## src/rtl/seq_detector_prog.sv

```systemverilog
// Runtime-programmable serial sequence detector: loadable 1..MAX_LEN bit pattern,
// overlap/non-overlap matching, registered match pulse and saturating match counter.
module seq_detector_prog #(
    parameter int                 MAX_LEN = 8,
    parameter int                 LEN_W   = 4,
    parameter int                 CNT_W   = 8,
    parameter logic [MAX_LEN-1:0] DEF_PAT = {MAX_LEN{1'b1}},
    parameter int                 DEF_LEN = 3
) (
    input  logic               clk,
    input  logic               reset,
    input  logic               data,
    input  logic               valid,
    input  logic               overlap,
    input  logic               pat_load,
    input  logic [MAX_LEN-1:0] pat_in,
    input  logic [LEN_W-1:0]   len_in,
    input  logic               cnt_clr,
    output logic               out,
    output logic [CNT_W-1:0]   match_cnt
);

    // Stream contract: data is consumed on every edge where valid=1 and
    // pat_load=0; there is no ready/backpressure, the detector always accepts.

    localparam logic [LEN_W-1:0] MAX_LEN_L = LEN_W'(MAX_LEN);
    localparam logic [LEN_W-1:0] DEF_LEN_L = LEN_W'(DEF_LEN);
    localparam logic [CNT_W-1:0] CNT_MAX   = {CNT_W{1'b1}};

    logic [MAX_LEN-1:0] hist_q, hist_d;
    logic [LEN_W-1:0]   fill_q, fill_d;
    logic [MAX_LEN-1:0] pat_q, pat_d;
    logic [LEN_W-1:0]   len_q, len_d;
    logic               out_q, out_d;
    logic [CNT_W-1:0]   cnt_q, cnt_d;

    logic [MAX_LEN-1:0] len_mask;
    logic [LEN_W-1:0]   fill_inc;
    logic [LEN_W-1:0]   len_clamped;
    logic               match;

    always_comb begin
        len_mask = '0;
        for (int i = 0; i < MAX_LEN; i++) begin
            len_mask[i] = (i < int'(len_q));
        end
    end

    always_comb begin
        len_clamped = len_in;
        if (len_in == '0) begin
            len_clamped = LEN_W'(1);
        end else if (len_in > MAX_LEN_L) begin
            len_clamped = MAX_LEN_L;
        end
    end

    always_comb begin
        hist_d   = hist_q;
        fill_d   = fill_q;
        pat_d    = pat_q;
        len_d    = len_q;
        match    = 1'b0;
        fill_inc = (fill_q >= MAX_LEN_L) ? fill_q : fill_q + LEN_W'(1);

        if (pat_load) begin
            // A load restarts the search; the bit presented this cycle is dropped.
            pat_d  = pat_in;
            len_d  = len_clamped;
            hist_d = '0;
            fill_d = '0;
        end else if (valid) begin
            hist_d = {hist_q[MAX_LEN-2:0], data};
            fill_d = fill_inc;
            match  = (fill_inc >= len_q) && (((hist_d ^ pat_q) & len_mask) == '0);
            if (match && !overlap) begin
                fill_d = '0;
            end
        end

        out_d = match;

        cnt_d = cnt_q;
        if (cnt_clr) begin
            cnt_d = match ? CNT_W'(1) : '0;
        end else if (match && (cnt_q != CNT_MAX)) begin
            cnt_d = cnt_q + CNT_W'(1);
        end
    end

    always_ff @(posedge clk) begin
        if (reset) begin
            hist_q <= '0;
            fill_q <= '0;
            pat_q  <= DEF_PAT;
            len_q  <= DEF_LEN_L;
            out_q  <= 1'b0;
            cnt_q  <= '0;
        end else begin
            hist_q <= hist_d;
            fill_q <= fill_d;
            pat_q  <= pat_d;
            len_q  <= len_d;
            out_q  <= out_d;
            cnt_q  <= cnt_d;
        end
    end

    assign out       = out_q;
    assign match_cnt = cnt_q;

endmodule

```

## config.mk

```make
export PLATFORM = ihp-sg13g2
export DESIGN_NAME = seq_detector_prog
export DESIGN_NICKNAME = d
export VERILOG_FILES = /design/src/rtl/seq_detector_prog.sv
export SDC_FILE = /design/constraint.sdc
export NUM_CORES = 1
export LEC_CHECK = 0
export ABC_AREA = 1
export BUFFER_PORTS_ARGS = -buffer_cell sg13g2_buf_2
export CAP_MARGIN = 15
export CORE_MARGIN = 20
export CORE_UTILIZATION = 61
export DETAILED_ROUTE_END_ITERATION = 8
export PLACE_DENSITY = 0.86
export SYNTH_ARGS = -nofsm -noshare
export SYNTH_HDL_FRONTEND = slang
export SYNTH_SLANG_ARGS = --single-unit
```

## constraint.sdc

```tcl
create_clock -name clk -period 1.72 [get_ports clk]
set_input_delay 0.258 -clock clk [delete_from_list [all_inputs] [get_ports clk]]
set_output_delay 0.258 -clock clk [all_outputs]
set_load 0.01 [all_outputs]
```

Yosys cells after proc, flatten, opt, wreduce, memory -nomap -nowiden
Cells that the tools add are included.
{ "word_totals": {"in_bits": 19, "regBits": 32, "wordCells": 39} }
{ "classes": {"n_lt_le_gt_ge": 11, "n_reduce_logical": 8, "bitwise_logic": 2, "n_mux": 9, "n_eq_ne": 1, "add_sub_neg": 2} }
{ "op_table": {"columns": ["op", "n"], "rows": [
  ["$lt A3 B4 Y1 const A", 4],
  ["$mux W4", 4],
  ["$mux W8", 2],
  ["$add A8 B1 Y8 const B", 1],
  ["$and A8 B8 Y8", 1],
  ["$logic_not A8 Y1", 1],
  ["$lt A1 B4 Y1 const A", 2],
  ["$lt A2 B4 Y1 const A", 2],
  ["$ne A8 B8 Y1 const B", 1],
  ["$xor A8 B8 Y8", 1],
  ["$add A4 B1 Y4 const B", 1],
  ["$ge A4 B4 Y1", 1],
  ["$ge A4 B4 Y1 const B", 1],
  ["$gt A4 B4 Y1 const B", 1],
  ["$logic_not A4 Y1", 1],
  ["$logic_and A1 B1 Y1", 3],
  ["$mux W1", 3],
  ["$reduce_bool A2 Y1", 1],
  ["$reduce_or A2 Y1", 1],
  ["$logic_not A1 Y1", 1]
]} }

Longest topological paths before layout
Gate-level depths: netlist (run 1).
{ "logic_depth": {"depth_word": 9, "depth_mapped": 12, "ltp_nobuf": 12} }

Worst setup path after synthesis (run 1)
OpenSTA, ideal clock, no wires.
{ "synth_timing": {"kind": "flip-flop to flip-flop", "start": "register fill_q[0]", "end": "register cnt_q[6] (netlist: match_cnt[6])", "path_stages_with_launch": 12, "path_buffers": 1, "arrival_ps": 990, "synth_period_minus_slack_ps": 1113, "setup_slack_ps": 607, "required_time_ps": 1597, "setup_time_ps": 123, "cell_sequence": "dfrbpq_1 > nand2_2 > o21ai_1 > nand2_1 > nand2_1 > nand2_1 > nor2_2 > nand4_1 > buf_4 > nand2_2 > nand2_2 > a21oi_2"} }
{ "synth_between": {"elab_chain_cells": 8, "elab_cells_between_ends": 9, "classes_between": "1 x add/sub; 2 x order compare; 3 x mux; 3 x reduce/logical"} }
{ "synth_rtl": {"columns": ["element", "line", "text"], "rows": [
  ["start, declared", "31", "logic [LEN_W-1:0] fill_q, fill_d;"],
  ["start signal, assigned", "101", "fill_q <= fill_d;"],
  ["$add A4 B1 Y4 / $ge A4 B4 Y1 (equally long branches)", "64", "fill_inc = (fill_q >= MAX_LEN_L) ? fill_q : fill_q + LEN_W'(1);"],
  ["$mux W4 (*)", "64", null],
  ["$ge A4 B4 Y1 (*)", "75", "match = (fill_inc >= len_q) && (((hist_d ^ pat_q) & len_mask) == '0);"],
  ["$logic_and A1 B1 Y1 (*)", "75", null],
  ["$mux W1 (*)", "72", "end else if (valid) begin"],
  ["$mux W1 (*)", "66", "if (pat_load) begin"],
  ["$logic_and A1 B1 Y1 (*)", "86", "end else if (match && (cnt_q != CNT_MAX)) begin"],
  ["$reduce_bool A2 Y1 (no line) (*)", null, null],
  ["end signal, assigned", "105", "cnt_q <= cnt_d;"],
  ["end, declared", "35", "logic [CNT_W-1:0] cnt_q, cnt_d;"]
]} }
Every way passes the cells marked *; elsewhere a longest branch is shown, timed or not.
A chain may end at the register's enable or synchronous reset.

Worst setup path after layout (run 1)
{ "layout_timing": {"start": "register fill_q[0]", "end": "register cnt_q[1] (netlist: match_cnt[1])"} }
Same word-level chain as after synthesis.

==> results of run 1 <==
-- area by class of cell --
type / count / share of cell area
inverters: 31 / 0.0460
clock buffers: 9 / 0.0345
repair buffers: 33 / 0.0762
multi-input cells: 155 / 0.368
tie cells: 32 / 0.0613
flip-flops and latches: 32 / 0.414
-- final timing paths --
path | to | start | slack, ns
setup / recovery | match_cnt[1] | fill_q[0] | 0.29
hold / removal | len_q[2] | reset | 0.23
setup reg to reg | match_cnt[1] | fill_q[0] | 0.29
hold reg to reg | pat_q[6] | pat_q[6] | 0.31
-- worst register-to-register path: stages (launching register included) --
cell and delay (ns):
dfrbpq_1 0.24, nand2_2 0.08, o21ai_1 0.15, nand2_1 0.08, nand2_1 0.04, nand2_1 0.07, nor2_2 0.08, nand4_1 0.27
nand2_2 0.16, nor2_1 0.07, nor2_1 0.07
-- logic make-up after synthesis --
family          after synthesis
xor+xnor                      9
flops                        32
compound gates               50
simple gates                 96
buf+inv                      38
other cells                   1
-- metrics by stage --
stage / util / cell area, µm² / power [W]
5_1_grt: 0.773 / 3790 / 0.00158
6_report: 0.773 / 3790 / 0.00152
4_1_cts: 0.773 / 3790 / 0.00153
3_5_place_dp: 0.746 / 3660 / 0.00118
3_3_place_gp: 0.746 / 3660 / 0.00117
2_1_floorplan: - / 3430 / 0.00113
-- per-layer routing --
metal,part of all wire,routed length (µm)
Metal2,0.53,2900
Metal3,0.44,2380
Metal4,0.026,142
Metal5,0,0
-- cell usage after synthesis (2+ instances only) --
cell type	count
nor2_2	3
xnor2_1	3
nand2_1	33
nand2b_1	4
nor3_1	4
a22oi_1	4
a21oi_1	26
o21ai_1	19
inv_1	30
nand2_2	8
buf_1	6
nor2b_2	2
nor2b_1	3
nor2_1	29
dfrbpq_1	32
nand3_1	7
xor2_1	6
-- sequential cells by signal (all words and copies together) (netlist names) --
signal and flops:
out 1, fill_q 4, match_cnt 8, len_q 4
hist_q 7, pat_q 8
-- power by group --
group / switching [W] / internal (W)
Combinational: 0.0000727 / 0.0000525
Sequential: 0.0000185 / 0.00102
Clock: 0.000165 / 0.000191
Total: 0.000256 / 0.00127
==> flow_metrics.py, run 1 <==
metrics = {
    "floorplan": {
        "die_w_um": 112,
        "initial_utilization": 0.653,
        "fp-row-count": 18,
        "num_io_pins": 28,
        "coreArea_um2": 4900,
        "taps": 0,
        "die_h_um": 112,
        "die_area_um2": 12600,
    },
    "sta": {
        "finClkSkew_ns": 0.00284,
        "fmax_ghz": 0.700,
        "slew_viol_final": 0,
        "fin_ws_ns": 0.291,
        "setup_tns_ns": 0,
        "slew_headroom": 0.868,
        "hold_slack_ns": 0.226,
        "rsz0062_at_grt": "false",
        "final_hold_viol_count": 0,
        "tightest_slew_ns": 0.332,
        "fin_crit_ns": 1.43,
        "timing.final.crit_share": 0.831,
        "drv_fanout": 0,
        "finalSetupViolations": 0,
    },
    "synthesis": {
        "yosys.area_share.simple": 0.249,
        "synthDistinctLibCells": 24,
        "synth_area_leader_cell": "dfrbpq_1",
        "yosysWarningCount": 1,
        "synth_area_per_cell_um2": 14.2,
        "synthCells": 226,
        "synth-compound-area-share": 0.146,
        "ys_ff_latch": 32,
        "synth_comb_area_leader": "simple AND/OR/NAND/NOR gates",
        "netlist_area_um2": 3200,
        "synthFlopType": "dfrbpq_1",
        "synth-seq-area-share": 0.490,
        "muxShareOfSynthArea": 0,
        "synth-xor-area-share": 0.0408,
        "synth.top_cell.area_share": 0.490,
        "netlist_top_cells_area": "dfrbpq_1 (49%), nand2_1 (7.5%), a21oi_1 (7.4%), nor2_1 (6.6%), o21ai_1 (5.4%)",
    },
    "finish": {
        "ff_latch_area_um2": 1570,
        "drive_above_1_share": 0.178,
        "multi_input_area_um2": 1390,
        "area_delta_synth_final_pct": 18.3,
        "final_common_cell": "nand2_1",
        "layout_common_cells": "nand2_1 (33), dfrbpq_1 (32), tiehi (32)",
        "fillers": 220,
        "final_nets": 313,
        "final_cells": 292,
        "n_antenna_cell": 0,
    },
    "detailed_routing": {
        "dr.pass1.iters": 4,
        "avgRoutedWirePerCell_um": 18.6,
        "drt-initial-drc-count": 52,
        "drc": 0,
        "via_per_inst": 5.18,
        "vias": 1514,
        "antenna_left": 0,
        "wl_um": 5420,
    },
    "place": {
        "dp.cells": 283,
        "dp_hpwl_um": 4350,
        "dp_slack_ns": 0.282,
        "port_buffers": 27,
        "gp_congestion": 0.509,
    },
    "flow_run": {
        "cap_violations": 0,
    },
    "global_route": {
        "use_metal4": 0,
        "metal3_usage": 0.0990,
        "grt_pass1_vias": 1566,
        "grt.metal2_usage": 0.170,
        "antenna_found_initial": 0,
        "grt_start_max_net_pins": 9,
        "globalRouteOverflowTotal": 0,
        "grt.total_usage": 0.0649,
        "grt-busiest-layer": "Metal2",
        "grt_first_pass_wirelength_um": 9010,
    },
    "worst_setup_path": {
        "worstSetupPathType": "reg2reg",
        "critical_path_required_ns": 1.81,
        "critical_path_arrival_ns": 1.52,
        "crit_chain": "nand2_2, o21ai_1, nand2_1, nand2_1, nand2_1, nor2_2, nand4_1, nand2_2, nor2_1, nor2_1",
        "path_max_fanout": 6,
        "crit_buf_inv": 0,
        "r2r_cells": 10,
        "cp-end-kind": "flop",
        "critPathLaunchType": "flop",
        "cp_top_family": "simple AND/OR/NAND/NOR gates",
        "max_stage_delay_ns": 0.27,
        "cp.depth": 10,
        "slowest_stage": "nand4_1",
        "crit_top_cell": "nand2_1",
    },
    "power": {
        "power.density_nw_per_um2": 402,
        "peakVddDrop_mv": 3.17,
        "leakage_nw": 88.2,
    },
    "run_status": {
        "status": "finished clean",
    },
    "clocking": {
        "clkLatencyLatePin_ns": 0.22,
        "ctsLongestPathBuffers": 2,
        "cts-root-buf": "buf_4",
        "cts-buffers-inserted": 9,
        "cts_tree": "built",
        "cts_hold_buf": 0,
        "post-cts-setup-buffers": 0,
        "cts_sinks": 32,
        "cts_resized": 0,
        "cts.clk_slew.worst_paths_ns": 0.04,
        "h-tree-depth": 3,
    },
    "worst_hold_path": {
        "holdPathStages": 2,
        "hp-class": "in2reg",
    },
}
No activity file was read; power rests on OpenSTA's default activity.
==> inputs of run 2 (changes only) <==
--- a/config.mk
+++ b/config.mk
@@ -9,9 +9,9 @@
 export BUFFER_PORTS_ARGS = -buffer_cell sg13g2_buf_2
 export CAP_MARGIN = 15
 export CORE_MARGIN = 20
-export CORE_UTILIZATION = 61
+export CORE_UTILIZATION = 51
 export DETAILED_ROUTE_END_ITERATION = 8
-export PLACE_DENSITY = 0.86
+export PLACE_DENSITY = 0.77
 export SYNTH_ARGS = -nofsm -noshare
 export SYNTH_HDL_FRONTEND = slang
 export SYNTH_SLANG_ARGS = --single-unit
==> constraint.sdc (replaced) <==
create_clock -name clk -period 1.3 [get_ports clk]
set_input_delay 0.195 -clock clk [delete_from_list [all_inputs] [get_ports clk]]
set_output_delay 0.195 -clock clk [all_outputs]
set_load 0.01 [all_outputs]
==> run 2 against run 1 <==
  * Utilization down 12 points
  * Setup slack lost 0.26 ns
  * Non-clock buffer count grew 11
  * Critical path depth grew 2
  * Final cell count increased by 3.8%
  * Largest cell class unchanged
==> flow_metrics.py, run 2 (synthesized netlist as in run 1, its figures left out) <==
metrics = {
    "worst_setup_path": {
        "cp-end-kind": "flop",
        "worstSetupPathType": "reg2reg",
        "r2r_setup_slack_ns": 0.03,
        "crit_start": "len_q[3]",
        "critical_path_required_ns": 1.41,
        "r2r_cells": 12,
        "path_max_fanout": 6,
        "rr_startpoint": "len_q[3]",
        "critPathLaunchType": "flop",
        "critical_path_arrival_ns": 1.38,
    },
    "floorplan": {
        "taps": 0,
        "num_io_pins": 28,
        "die_w_um": 119,
        "fp-row-count": 20,
        "die_area_um2": 14200,
        "initial_utilization": 0.538,
        "die_h_um": 119,
        "coreArea_um2": 5950,
    },
    "clocking": {
        "cts_tree": "built",
        "cts-root-buf": "buf_4",
        "clkLatencyLatePin_ns": 0.22,
        "h-tree-depth": 3,
        "cts.clk_slew.worst_paths_ns": 0.04,
        "cts-buffers-inserted": 9,
        "cts_hold_buf": 0,
        "cts_sinks": 32,
        "ctsLongestPathBuffers": 2,
    },
    "finish": {
        "layout_common_cells": "tiehi (32), nand2_1 (31), inv_1 (30)",
        "area_delta_synth_final_pct": 22.1,
        "final_nets": 324,
        "drive_above_1_share": 0.205,
        "final_common_cell": "tiehi",
        "n_antenna_cell": 0,
        "final_cells": 303,
    },
    "detailed_routing": {
        "via_per_inst": 4.78,
        "drc": 0,
        "avgRoutedWirePerCell_um": 17.6,
        "vias": 1449,
        "wl_um": 5330,
        "dr.pass1.iters": 3,
        "antenna_left": 0,
        "drt-initial-drc-count": 48,
    },
    "global_route": {
        "grt_first_pass_wirelength_um": 8650,
        "use_metal4": 0,
        "grt-busiest-layer": "Metal2",
        "grt.total_usage": 0.0559,
        "grt.metal2_usage": 0.142,
        "antenna_found_initial": 0,
        "grt_pass1_vias": 1561,
        "grt_start_max_net_pins": 9,
        "globalRouteOverflowTotal": 0,
        "metal3_usage": 0.0886,
    },
    "place": {
        "dp_hpwl_um": 4200,
        "dp.cells": 291,
        "port_buffers": 27,
        "gp_congestion": 0.520,
    },
    "sta": {
        "fin_crit_ns": 1.27,
        "fmax_ghz": 0.785,
        "slew_headroom": 0.902,
        "finClkSkew_ns": 0.00394,
        "timing.final.crit_share": 0.979,
        "drv_fanout": 0,
        "slew_viol_final": 0,
        "rsz0062_at_grt": "true",
        "setup_tns_ns": 0,
        "finalSetupViolations": 0,
        "tightest_slew_ns": 0.246,
        "final_hold_viol_count": 0,
    },
    "power": {
        "peakVddDrop_mv": 4.99,
        "leakage_nw": 143,
        "power.density_nw_per_um2": 520,
    },
    "worst_hold_path": {
        "hp-class": "in2reg",
        "worstHoldStart": "reset",
        "holdPathStages": 2,
    },
    "flow_run": {
        "cap_violations": 0,
    },
    "run_status": {
        "status": "finished clean",
    },
}
## run 2: layout make-up
class | count | area, µm²
fillers | 325 | 2040
tie cells | 32 | 232
clock buffers | 9 | 131
repair buffers | 44 | 386
flip-flops and latches | 32 | 1570
multi-input cells | 155 | 1410
inverters | 31 | 174
## run 2: what timing repair did
action | in CTS | in global routing
setup endpoints to repair | 1 | 9
endpoints found under the hold margin | 0 | 0
setup buffers | 0 | 3
gates resized for setup | 0 | 9
pin swaps | 1 | 7
## run 2: final timing paths
path                        to
hold / removal        len_q[2]
setup / recovery  match_cnt[5]
setup reg to reg  match_cnt[5]
hold reg to reg       pat_q[3]
## run 2: metal layers
layer | share of wire | wire length (µm)
Metal5 | 0 | 0
Metal4 | 0.0039 | 21
Metal3 | 0.45 | 2380
Metal2 | 0.55 | 2920
## run 2: worst max-delay path, stage by stage, from the launching register on
cell and delay (ns):
dfrbpq_2 0.20, nor2_2 0.10, nand2_1 0.07, nand2_1 0.06
nand2_2 0.05, nor2_2 0.07, nand2_2 0.06, nor2_2 0.08
nand4_1 0.16, buf_8 0.12, buf_1 0.08, a21oi_1 0.08
nor2_1 0.04
## run 2: power breakdown
group / switching (W) / total, W / internal [W]
combinational: 0.000101 / 0.000177 / 0.0000761
sequential: 0.0000228 / 0.00138 / 0.00136
clock: 0.000220 / 0.000473 / 0.000252
## run 2: through the flow
stage	utilization	setup slack (ns)	total power, W	hold WS, ns	area (µm²)
after floorplan	-	0.187	0.00150	0.277	3430
after global placement	0.627	0.0514	0.00156	0.290	3730
after detailed placement	0.627	0.0344	0.00156	0.293	3730
after CTS	0.649	0.00803	0.00203	0.158	3860
after global routing	0.656	-0.0982	0.00210	0.153	3910
final	0.656	0.0267	0.00203	0.163	3910
==> inputs of run 3 (changes only) <==
--- a/config.mk
+++ b/config.mk
@@ -9,9 +9,10 @@
 export BUFFER_PORTS_ARGS = -buffer_cell sg13g2_buf_2
 export CAP_MARGIN = 15
 export CORE_MARGIN = 20
-export CORE_UTILIZATION = 51
+export CORE_UTILIZATION = 53
+export CTS_BUF_LIST = sg13g2_buf_8
 export DETAILED_ROUTE_END_ITERATION = 8
-export PLACE_DENSITY = 0.77
+export PLACE_DENSITY = 0.79
 export SYNTH_ARGS = -nofsm -noshare
 export SYNTH_HDL_FRONTEND = slang
 export SYNTH_SLANG_ARGS = --single-unit
==> run 3 against run 2 <==
  * Clock-buffer cell count unchanged
  * First-iteration DRC count up 60%
  * Sequential share of layout area fell by 0.96 points
  * Highest routed layer unchanged
==> flow_metrics.py, run 3 (synthesized netlist as in run 1, its figures left out) <==
metrics = {
    "detailed_routing": {
        "vias": 1556,
        "drt-initial-drc-count": 77,
        "wl_um": 5640,
        "dr.pass1.iters": 4,
        "antenna_left": 0,
        "via_per_inst": 5.10,
        "drc": 0,
        "avgRoutedWirePerCell_um": 18.5,
    },
    "finish": {
        "area_delta_synth_final_pct": 25.5,
        "drive_above_1_share": 0.220,
        "final_nets": 326,
        "fillers": 280,
        "post-route-util": 0.723,
        "n_antenna_cell": 0,
        "layout_common_cells": "tiehi (32), inv_1 (30), nand2_1 (30)",
        "final_area_um2": 4020,
        "final_common_cell": "tiehi",
    },
    "worst_setup_path": {
        "critPathLaunchType": "flop",
        "worstSetupPathType": "reg2reg",
        "path_max_fanout": 7,
        "cp-end-kind": "flop",
        "critical_path_arrival_ns": 1.31,
        "critical_path_required_ns": 1.35,
    },
    "place": {
        "port_buffers": 27,
        "gp_congestion": 0.524,
        "dp_hpwl_um": 4310,
        "place_area_um2": 3720,
        "dp_slack_ns": 0.0191,
    },
    "power": {
        "power.density_nw_per_um2": 582,
        "peakVddDrop_mv": 5.80,
        "leakage_nw": 115,
    },
    "floorplan": {
        "initial_utilization": 0.577,
        "coreArea_um2": 5550,
        "die_h_um": 118,
        "num_io_pins": 28,
        "fp-row-count": 19,
        "taps": 0,
        "die_w_um": 118,
        "die_area_um2": 13900,
    },
    "run_status": {
        "status": "finished clean",
    },
    "clocking": {
        "cts_hold_buf": 0,
        "cts.clk_slew.worst_paths_ns": 0.03,
        "ctsLongestPathBuffers": 2,
        "cts_tree": "built",
        "cts-buffers-inserted": 9,
        "h-tree-depth": 3,
        "cts_sinks": 32,
        "cts-root-buf": "buf_8",
        "clkLatencyLatePin_ns": 0.17,
    },
    "global_route": {
        "antenna_found_initial": 0,
        "globalRouteOverflowTotal": 0,
        "grt_pass1_vias": 1550,
        "grt_start_max_net_pins": 9,
        "grt.total_usage": 0.0593,
        "grt_first_pass_wirelength_um": 8940,
    },
    "sta": {
        "hold_slack_ns": 0.217,
        "fin_ws_ns": 0.0352,
        "tightest_slew_ns": 0.193,
        "drv_fanout": 0,
        "slew_headroom": 0.923,
        "slew_viol_final": 0,
        "finalSetupViolations": 0,
        "timing.final.crit_share": 0.973,
        "final_hold_viol_count": 0,
        "finClkSkew_ns": 0.00173,
        "fmax_ghz": 0.791,
        "fin_crit_ns": 1.26,
        "rsz0062_at_grt": "true",
    },
    "flow_run": {
        "cap_violations": 0,
    },
    "worst_hold_path": {
        "hp-class": "in2reg",
    },
}
==> run 3: worst paths after layout <==
path | startpoint | endpoint | slack, ns | cells after the start
max reg2reg | len_q[3] | match_cnt[6] | 0.04 | 12
max | len_q[3] | match_cnt[6] | 0.04 | 12
min reg2reg | pat_q[1] | pat_q[1] | 0.30 | 2
min | reset | len_q[2] | 0.22 | 2
==> run 3: critical path: stages, from the launching register on <==
cell      delay [ns]
dfrbpq_2        0.19
nor2_2          0.10
nand2_1         0.07
nand2_1         0.06
nand2_2         0.05
nor2_2          0.08
nand2_2         0.06
nor2_2          0.07
nand4_1         0.16
buf_8           0.13
nand2_2         0.07
nand2_2         0.07
a21oi_2         0.05
==> run 3: layer usage <==
layer / vias to the layer above / global-route usage / routed length (µm) / share of wire
Metal5: - / 0 / 0 / 0
Metal4: 0 / 0 / 112 / 0.020
Metal3: 20 / 0.0924 / 2470 / 0.44
Metal2: 667 / 0.152 / 3060 / 0.54
Metal1: 869 / - / - / -
==> run 3: through the flow <==
step	TNS (ns)	power, W	std cells
global placement	0	0.00156	290
global route	-0.156	0.00242	305
detailed placement	0	0.00156	290
finish	0	0.00234	305
floorplan	0	0.00150	257
CTS	0	0.00234	299
==> run 3: what timing repair did <==
item / in CTS / in global routing
setup endpoints to repair: 2 / 9
pin swaps: 1 / 7
gates resized for setup: 0 / 14
setup buffers: 0 / 6
==> run 3: final cells by class <==
type | instances | area (µm²) | area share
repair buffers | 46 | 401 | 0.0999
inverters | 31 | 174 | 0.0434
tie cells | 32 | 232 | 0.0578
flip-flops and latches | 32 | 1580 | 0.394
clock buffers | 9 | 212 | 0.0529
multi-input cells | 155 | 1420 | 0.352
==> run 3: power breakdown <==
part	total [W]	internal (W)	switching, W
registers	0.00139	0.00136	0.0000232
clock network	0.000770	0.000506	0.000264
logic	0.000183	0.0000769	0.000106
